--- config.mk ---
export PLATFORM = ihp-sg13g2
export DESIGN_NAME = cpu_multicycle
export DESIGN_NICKNAME = d
export VERILOG_FILES = /design/src/rtl/cpu_pkg.sv /design/src/rtl/cpu_alu.sv /design/src/rtl/cpu_multicycle.sv
export SDC_FILE = /design/constraint.sdc
export NUM_CORES = 2
export LEC_CHECK = 0
export BUFFER_PORTS_ARGS = -buffer_cell sg13g2_buf_1
export CAP_MARGIN = 0
export CORE_MARGIN = 20
export CORE_UTILIZATION = 45
export DETAILED_ROUTE_END_ITERATION = 7
export SLEW_MARGIN = 20
export SYNTH_ARGS = -nofsm -noshare
export SYNTH_HDL_FRONTEND = slang
export SYNTH_HIERARCHICAL = 1
export SYNTH_SLANG_ARGS = --single-unit
--- constraint.sdc ---
create_clock -name clk_i -period 4.8 [get_ports clk_i]
set_input_delay 0.48 -clock clk_i [delete_from_list [all_inputs] [get_ports clk_i]]
set_output_delay 0.48 -clock clk_i [all_outputs]
set_load 0.005 [all_outputs]
--- src/rtl/cpu_pkg.sv ---
// Shared definitions for the multi-cycle core: encodings, FSM states, ALU ops
// and the instruction classifier used in DECODE.
package cpu_pkg;

   localparam logic [5:0] OP_RTYPE = 6'h00;
   localparam logic [5:0] OP_ADDI  = 6'h08;

   localparam logic [5:0] FN_ADD = 6'h20;
   localparam logic [5:0] FN_SUB = 6'h22;
   localparam logic [5:0] FN_AND = 6'h24;
   localparam logic [5:0] FN_OR  = 6'h25;
   localparam logic [5:0] FN_MUL = 6'h18;

   typedef enum logic [2:0] {IDLE, FETCH, DECODE, EXEC, WB, HALT} state_t;

   typedef enum logic [2:0] {ALU_ADD, ALU_SUB, ALU_AND, ALU_OR, ALU_MUL} alu_op_t;

   typedef struct packed {
      logic    legal;
      logic    use_imm;
      alu_op_t alu_op;
   } decode_t;

   // Anything outside the supported R-type functs and addi is illegal.
   function automatic decode_t decode_instr(input logic [31:0] instr);
      decode_t d;
      d = '{legal: 1'b0, use_imm: 1'b0, alu_op: ALU_ADD};
      if (instr[31:26] == OP_ADDI) begin
         d.legal   = 1'b1;
         d.use_imm = 1'b1;
      end else if (instr[31:26] == OP_RTYPE) begin
         d.legal = 1'b1;
         case (instr[5:0])
            FN_ADD:  d.alu_op = ALU_ADD;
            FN_SUB:  d.alu_op = ALU_SUB;
            FN_AND:  d.alu_op = ALU_AND;
            FN_OR:   d.alu_op = ALU_OR;
            FN_MUL:  d.alu_op = ALU_MUL;
            default: d.legal  = 1'b0;
         endcase
      end
      return d;
   endfunction

endpackage

--- src/rtl/cpu_alu.sv ---
// Combinational ALU for the multi-cycle core; all results wrap modulo 2^XLEN.
module cpu_alu
   import cpu_pkg::*;
#(
   parameter int XLEN = 32
) (
   input  logic [XLEN-1:0] a,
   input  logic [XLEN-1:0] b,
   input  logic [2:0]      op,
   output logic [XLEN-1:0] result
);

   always_comb begin
      // NOTE: default assignment first so every path drives result and no latch is inferred.
      result = '0;
      case (alu_op_t'(op))
         ALU_ADD: result = a + b;
         ALU_SUB: result = a - b;
         ALU_AND: result = a & b;
         ALU_OR:  result = a | b;
         ALU_MUL: result = a * b;
         default: result = '0;
      endcase
   end

endmodule

--- src/rtl/cpu_multicycle.sv ---
// Multi-cycle core: FETCH/DECODE/EXEC/WB sequencer with req/ack instruction
// fetch, inline register file (r0 hardwired to zero) and a debug read port.
module cpu_multicycle
   import cpu_pkg::*;
#(
   parameter int              XLEN     = 32,
   parameter int              NREG     = 32,
   parameter logic [XLEN-1:0] PC_RESET = '0
) (
   input  logic            clk_i,
   input  logic            rst_i,
   input  logic            start_i,
   output logic            imem_req_o,
   output logic [XLEN-1:0] imem_addr_o,
   input  logic            imem_ack_i,
   input  logic [31:0]     imem_instr_i,
   output logic [XLEN-1:0] pc_o,
   output logic            retire_o,
   output logic            halt_o,
   input  logic [4:0]      dbg_addr_i,
   output logic [XLEN-1:0] dbg_data_o
);

   localparam int         RW     = $clog2(NREG);
   localparam logic [5:0] NREG_W = 6'(NREG);

   state_t          state;
   logic [XLEN-1:0] pc;
   logic [31:0]     ir;
   logic [XLEN-1:0] op_a;
   logic [XLEN-1:0] op_b;
   logic [XLEN-1:0] imm;
   logic            use_imm;
   alu_op_t         alu_op;
   logic [RW-1:0]   wr_idx;
   logic [XLEN-1:0] result;
   logic [XLEN-1:0] regs [NREG];

   decode_t         dec;
   logic [RW-1:0]   rs_idx;
   logic [RW-1:0]   rt_idx;
   logic [RW-1:0]   rd_idx;
   logic [XLEN-1:0] alu_b;
   logic [XLEN-1:0] alu_y;
   logic            dbg_hit;

   assign dec    = decode_instr(ir);
   assign rs_idx = ir[21 +: RW];
   assign rt_idx = ir[16 +: RW];
   assign rd_idx = ir[11 +: RW];
   assign alu_b  = use_imm ? imm : op_b;

   cpu_alu #(.XLEN(XLEN)) u_alu (
      .a      (op_a),
      .b      (alu_b),
      .op     (alu_op),
      .result (alu_y)
   );

   assign imem_addr_o = pc;
   assign pc_o        = pc;

   // Index 0 and indices beyond the implemented register count read as zero.
   assign dbg_hit    = (dbg_addr_i != 5'd0) && ({1'b0, dbg_addr_i} < NREG_W);
   assign dbg_data_o = dbg_hit ? regs[dbg_addr_i[RW-1:0]] : '0;

   // NOTE: sequential state uses non-blocking assignments so every register samples pre-edge values.
   always_ff @(posedge clk_i or negedge rst_i) begin
      if (!rst_i) begin
         state      <= IDLE;
         pc         <= PC_RESET;
         ir         <= '0;
         op_a       <= '0;
         op_b       <= '0;
         imm        <= '0;
         use_imm    <= 1'b0;
         alu_op     <= ALU_ADD;
         wr_idx     <= '0;
         result     <= '0;
         imem_req_o <= 1'b0;
         retire_o   <= 1'b0;
         halt_o     <= 1'b0;
         // NOTE: the register file is architecturally cleared on reset, so it is built from flops, not a RAM macro.
         for (int i = 0; i < NREG; i++) regs[i] <= '0;
      end else begin
         retire_o <= 1'b0;
         case (state)
            IDLE: begin
               if (start_i) begin
                  state      <= FETCH;
                  imem_req_o <= 1'b1;
               end
            end
            FETCH: begin
               if (imem_ack_i) begin
                  ir         <= imem_instr_i;
                  imem_req_o <= 1'b0;
                  state      <= DECODE;
               end
            end
            DECODE: begin
               op_a    <= regs[rs_idx];
               op_b    <= regs[rt_idx];
               imm     <= {{(XLEN-16){ir[15]}}, ir[15:0]};
               use_imm <= dec.use_imm;
               alu_op  <= dec.alu_op;
               wr_idx  <= dec.use_imm ? rt_idx : rd_idx;
               if (dec.legal) begin
                  state <= EXEC;
               end else begin
                  state  <= HALT;
                  halt_o <= 1'b1;
               end
            end
            EXEC: begin
               result   <= alu_y;
               retire_o <= 1'b1;
               state    <= WB;
            end
            WB: begin
               if (wr_idx != '0) regs[wr_idx] <= result;
               pc <= pc + XLEN'(4);
               if (start_i) begin
                  state      <= FETCH;
                  imem_req_o <= 1'b1;
               end else begin
                  state <= IDLE;
               end
            end
            HALT: begin
               halt_o     <= 1'b1;
               imem_req_o <= 1'b0;
            end
            default: state <= IDLE;
         endcase
      end
   end

endmodule

# After elaboration in Yosys (flattened, before gate mapping)

Cells that the tools add are included.

Bits of input ports: 41
Word-level logic and storage cells: 129
Output and inout bits: 99
Register bits after elaboration: 1215

Reduce and logical (&&, ||, !) cells: 15
Add/subtract/negate cells: 3
Equal/unequal tests: 19
Bitwise gates (word level): 7
Multiplexer cells: 34
Multiply operators: 1
$lt $le $gt $ge: 5

Operators by type and width:

| kind                    | number |
|---|---|
| $bwmux W1024            | 1 |
| $bmux W32 S5            | 3 |
| $mux W32                | 9 |
| $demux W32 S5           | 1 |
| $pmux W32 S5            | 1 |
| $add A32 B3 Y32 const B | 1 |
| $add A32 B32 Y32        | 1 |
| $and A32 B32 Y32        | 1 |
| $mul A32 B32 Y32        | 1 |
| $or A32 B32 Y32         | 1 |
| $sub A32 B32 Y32        | 1 |
| $eq A6 B6 Y1 const B    | 4 |
| $ge A6 B6 Y1 const B    | 4 |
| $not A5 Y6              | 4 |
| $pmux W3 S6             | 1 |
| $mux W3                 | 5 |
| $eq A3 B2 Y1 const B    | 4 |
| $pmux W3 S4             | 1 |
| $reduce_bool A5 Y1      | 2 |
| $eq A3 B3 Y1 const B    | 3 |
| $mux W1                 | 9 |
| $eq A3 B1 Y1 const B    | 2 |
| $eq A6 B4 Y1 const B    | 1 |
| $eq A6 B5 Y1 const B    | 1 |
| other kinds (16)        | 22 |

# Logic depth before layout (Yosys ltp)

Word-level depth: 7
Depth in mapped cells: 38
Mapped depth without buffers: 27

# Modules after synthesis

The synthesis kept the hierarchy.

By module, submodules not included:

| module         | seq. area each (µm²) | cells an instance | area each (µm²) | times used |
|---|---|---|---|---|
| cpu_multicycle | 57855.8              | 4981              | 126802.2        | 1 |
| cpu_alu        | 0.0                  | 4422              | 45317.7         | 1 |

# Worst setup path before layout

OpenSTA, ideal clock, no wires.

Path type: register to register
Start point: register use_imm
End point: register result[30]
Data arrival time: 4338 ps
Required time: 4678 ps
Clock period less this slack: 4461 ps
Buffers on the path: 7
Slack: 339 ps
Setup time: 122 ps
Stages on the path, launching flop included: 34
Cell sequence: dfrbpq_1 > buf_1 > buf_1 > mux2_1 > buf_8 > buf_16 > buf_8 > nand2_1 > xnor2_1 > xnor2_1 > xnor2_1 > xnor2_1 > xnor2_1 > xor2_1 > xnor2_1 > xnor2_1 > xnor2_1 > mux2_1 > a221oi_1 > buf_2 > xnor2_1 > xor2_1 > o21ai_1 > a221oi_1 > o21ai_1 > o21ai_1 > a221oi_1 > buf_4 > o21ai_1 > a21oi_2 > o21ai_1 > a21oi_1 > or4_1 > mux2_1

Longest elaborated chain between the ends: 3
Elaborated cells on any way between the ends: 7
Classes of those cells: 2 x add/sub; 1 x mul; 2 x mux; 2 x bitwise

Ends and longest elaborated chain:

| element                                        | line                  | source |
|---|---|---|
| from (decl)                                    | cpu_multicycle.sv:33  | `logic use_imm;` |
| from (signal assigned)                         | cpu_multicycle.sv:105 | `use_imm <= dec.use_imm;` |
| $mux W32 (*)                                   | cpu_multicycle.sv:51  | `assign alu_b = use_imm ? imm : op_b;` |
| named net alu_b[4]                             | cpu_multicycle.sv:43  | `logic [XLEN-1:0] alu_b;` |
| $mul A32 B32 Y32, or another cell as far along | cpu_alu.sv:21         | `ALU_MUL: result = a * b;` |
| $pmux W32 S5 (*)                               | cpu_alu.sv:16         | `case (alu_op_t'(op))` |
| named net alu_y[30]                            | cpu_multicycle.sv:44  | `logic [XLEN-1:0] alu_y;` |
| to (signal assigned)                           | cpu_multicycle.sv:116 | `result <= alu_y;` |
| to (decl)                                      | cpu_multicycle.sv:36  | `logic [XLEN-1:0] result;` |

The timed path passes the listed nets; every way through them passes the cells marked *.
A chain may end at the register's enable or synchronous reset.

# Final worst setup path

Same ends and word-level chain as after synthesis.

==> metrics.md <==
| Metric | Value |
|---|---|
| First DRT Iteration DRCs | `6681` |
| Final worst path period need | `4.93 ns` |
| Placed cell areas | `175000 µm²` |
| Syn Inst Count | `9403` |
| # IOs | `140` |
| Vias per cell | `7.66` |
| MaxCap Viol Count | `0` |
| Chip Width | `658 µm` |
| Cell Pwr Density | `350 nW/µm²` |
| Final Cycle Share | `103%` |
| Worst-path fanout max | `7` |
| Port bufs | `135` |
| CP required | `5.12 ns` |
| Final Slew Violations | `0` |
| Total negative slack | `-0.464 ns` |
| Vias after detailed routing | `80900` |
| DP Worst Slack | `-0.251 ns` |
| Worst-Margin Slew | `1.52 ns` |
| Post-route non-filler standard cell count | `10600` |
| DIE AREA | `434000 µm²` |
| Skew final | `0.0189 ns` |
| Startpoint type of the worst setup path | `register` |
| Final Hold Fails | `0` |
| Simple-Gate Fraction of Synth Area | `11.8%` |
| Root buf cell | `buf_16` |
| Worst skew pair latency | `0.43 ns` |
| Worst setup slack after layout | `-0.134 ns` |
| Hold WS | `0.223 ns` |
| Clock-pin slew on the worst setup and hold paths | `0.03 ns` |
| Clock sink count | `1181` |
| Total power draw | `65.0 mW` |
| Max-fanout violation count | `1` |
| Die height | `658 µm` |
| First-pass GRT wire length | `663000 µm` |
| Post-DP HPWL | `367000 µm` |
| Largest family of logic cells by synthesized area | `multiplexers` |
| Fillers | `20800` |
| Core Rows | `162` |
| Outcome | `finished with violations` |
| Initial antenna violation count | `4` |
| Worst min path class | `input port to register` |
| Post-layout util | `49.1%` |
| Share of cells above drive strength 1 | `4.84%` |
| GRT Residual Overflow | `0` |
| N_taps | `0` |
| Critical path capture point type | `register` |
| Relative slew slack | `39.2%` |
| CP arrival | `5.25 ns` |
| CTS Buf Count | `197` |
| Post-synthesis register bit count | `1181` |
| Max Freq | `203 MHz` |
| Finished Cell Area | `186000 µm²` |
| DRT antenna net count | `0` |
| Gr usage total | `13.3%` |
| Critical Path Max Stage Delay | `0.25 ns` |
| Final setup viols | `4` |
| Largest net degree at the start of global routing | `17` |
| Nets | `10600` |
| WL/cell | `44.4 µm` |
| Clk buf depth | `4` |
| Syn avg cell area | `18.3 µm²` |
| Post-synthesis compound-gate area fraction | `8.45%` |
| Core area | `379000 µm²` |
| DR DRC count | `0` |
| Synth Cell Area | `172000 µm²` |
| Pre-Repair DR Iteration Count | `6` |
| Inst Count DP | `10200` |
| Total wire length | `469000 µm` |
| Mux share of post-synthesis cell area | `30.0%` |
| Starting Density | `45.5%` |
| XOR/XNOR share of the synthesized area | `8.61%` |
| Synth unique cells | `38` |
| Leak | `13200 nW` |
| Unrepaired setup endpoints after global routing | `yes` |
| Hold_buf cts | `0` |
| TritonCTS clock tree | `done` |
| Synth Warn # | `4` |
| Seq/Total Area, Yosys | `33.6%` |
| Maximum VDD drop | `0.0184 V` |
| Vias in the first global route | `77100` |
| Prevailing post-synth register cell | `dfrbpq_1` |
| Crit Path Class | `register to register` |
| H-tree Lvls | `5` |
| Slowest CP cell | `o21ai_1` |
| Failing checks | `max-fanout violations, negative setup slack` |
| Area grow syn2layout | `8.07%` |
| GP Congestion | `0.550` |
[critical path, delay by kind of cell (launching register included)]
| family | cells | cell delay [ns] |
|---|---|---|
| DFF | 1 | 0.19 |
| buffers and inverters | 11 | 1.19 |
| AOI/OAI and AO/OA | 14 | 1.74 |
| muxes | 2 | 0.28 |
| xor gates and xnor gates | 5 | 0.79 |
| and+or+nand+nor | 5 | 0.63 |
[logic make-up (layout without fill, tap and decap cells)]
family                    Yosys count  after routing
muxes                            2052           2052
AOI/OAI and AO/OA                1435           1435
xor gates and xnor gates         1021           1021
other                               1              8
and+or+nand+nor                  2434           2434
DFF                              1181           1181
buffers and inverters            1279           2435
[cells in the final DEF (no fill, tap or decap), types with 6 or more instances in the layout]
master and instances:
nor4_1 19, buf_8 59, buf_16 209, mux2_1 1328, nor2_2 7, nand4_1 118, and3_1 24, nor2b_1 103
nand2_1 973, nand3_1 175, dfrbpq_1 1180, nor3_1 92, o21ai_1 578, nand2b_1 144, nor2_1 389, buf_1 1799
and4_1 18, and2_1 159, or2_1 145, buf_2 173, a21oi_2 14, a22oi_1 274, a21o_1 114, mux4_1 718
xnor2_1 789, buf_4 21, nor4_2 7, nand2_2 6, mux2_2 6, xor2_1 232, a21oi_1 346, a221oi_1 108
inv_1 174, nand3b_1 19, or3_1 24
[state kept, by name, summed over array words and instances (netlist names), 3 cells and up]
register and cells:
state 3, regs 992, imm 16, imem_addr_o 30, op_a 32, result 32
alu_op 3, wr_idx 5, op_b 32, ir 32
[report_power, final]
group	switching, mW	internal [mW]
Sequential	1.95	16.7
Combinational	19.2	17.7
Clock	3.23	6.35
[cells in the mapped netlist, types with 134 or more instances]
cell type / number / share of area, %
mux2_1: 1334 / 14
dfrbpq_1: 1181 / 34
nand2_1: 976 / 4.1
xnor2_1: 789 / 6.7
mux4_1: 718 / 16
o21ai_1: 578 / 3.0
buf_1: 545 / 2.3
nor2_1: 393 / 1.7
a21oi_1: 355 / 1.9
a22oi_1: 274 / 1.7
buf_2: 267 / 1.4
xor2_1: 232 / 2.0
nand3_1: 175 / 0.92
inv_1: 174 / 0.55
and2_1: 160 / 0.84
buf_4: 151 / 1.3
or2_1: 145 / 0.76
nand2b_1: 144 / 0.76
buf_8: 134 / 1.8
[layout make-up]
| class | instances | area, µm² | share of cell area [%] |
|---|---|---|---|
| antenna | 4 | 21.8 | 0.0117 |
| clock buffer | 210 | 9500 | 5.11 |
| inverter | 174 | 947 | 0.509 |
| multi-input combinational | 6942 | 101000 | 54.5 |
| sequential | 1181 | 57900 | 31.1 |
| tie | 4 | 29.0 | 0.0156 |
| timing repair buffer | 2051 | 16300 | 8.76 |
[timing repair]
action | CTS | global route
resized for setup | 37 | 39
pin swaps | 87 | 78
setup buffers | 80 | 32
endpoints found under the setup margin | 5 | 8
[path summary, 6_finish.rpt]
kind | depth (start not counted) | slack, ns | startpoint | end
max | 37 | -0.13 | use_imm$_DFFE_PN0P_ | result[30]$_DFFE_PN0P_
min in group asynchronous | 2 | 0.78 | rst_i | regs[571]$_DFFE_PN0P_
max in group asynchronous | 7 | 2.79 | rst_i | regs[456]$_DFFE_PN0P_
min | 3 | 0.22 | imem_instr_i[20] | ir[20]$_DFFE_PN0P_
max reg2reg | 37 | -0.13 | use_imm$_DFFE_PN0P_ | result[30]$_DFFE_PN0P_
min reg2reg | 1 | 0.29 | imem_addr_o[31]$_DFFE_PN0P_ | imem_addr_o[31]$_DFFE_PN0P_
[routing by layer]
metal,share of wire [%],wire [µm],track usage [%],vias to the layer above
Metal3,45,213000,21.9,4080
Metal2,46,218000,30.8,39000
Metal4,7.4,34900,1.25,159
Metal1,-,-,-,37600
Metal5,0.74,3460,0.220,-
(Power assumes the default switching activity.)
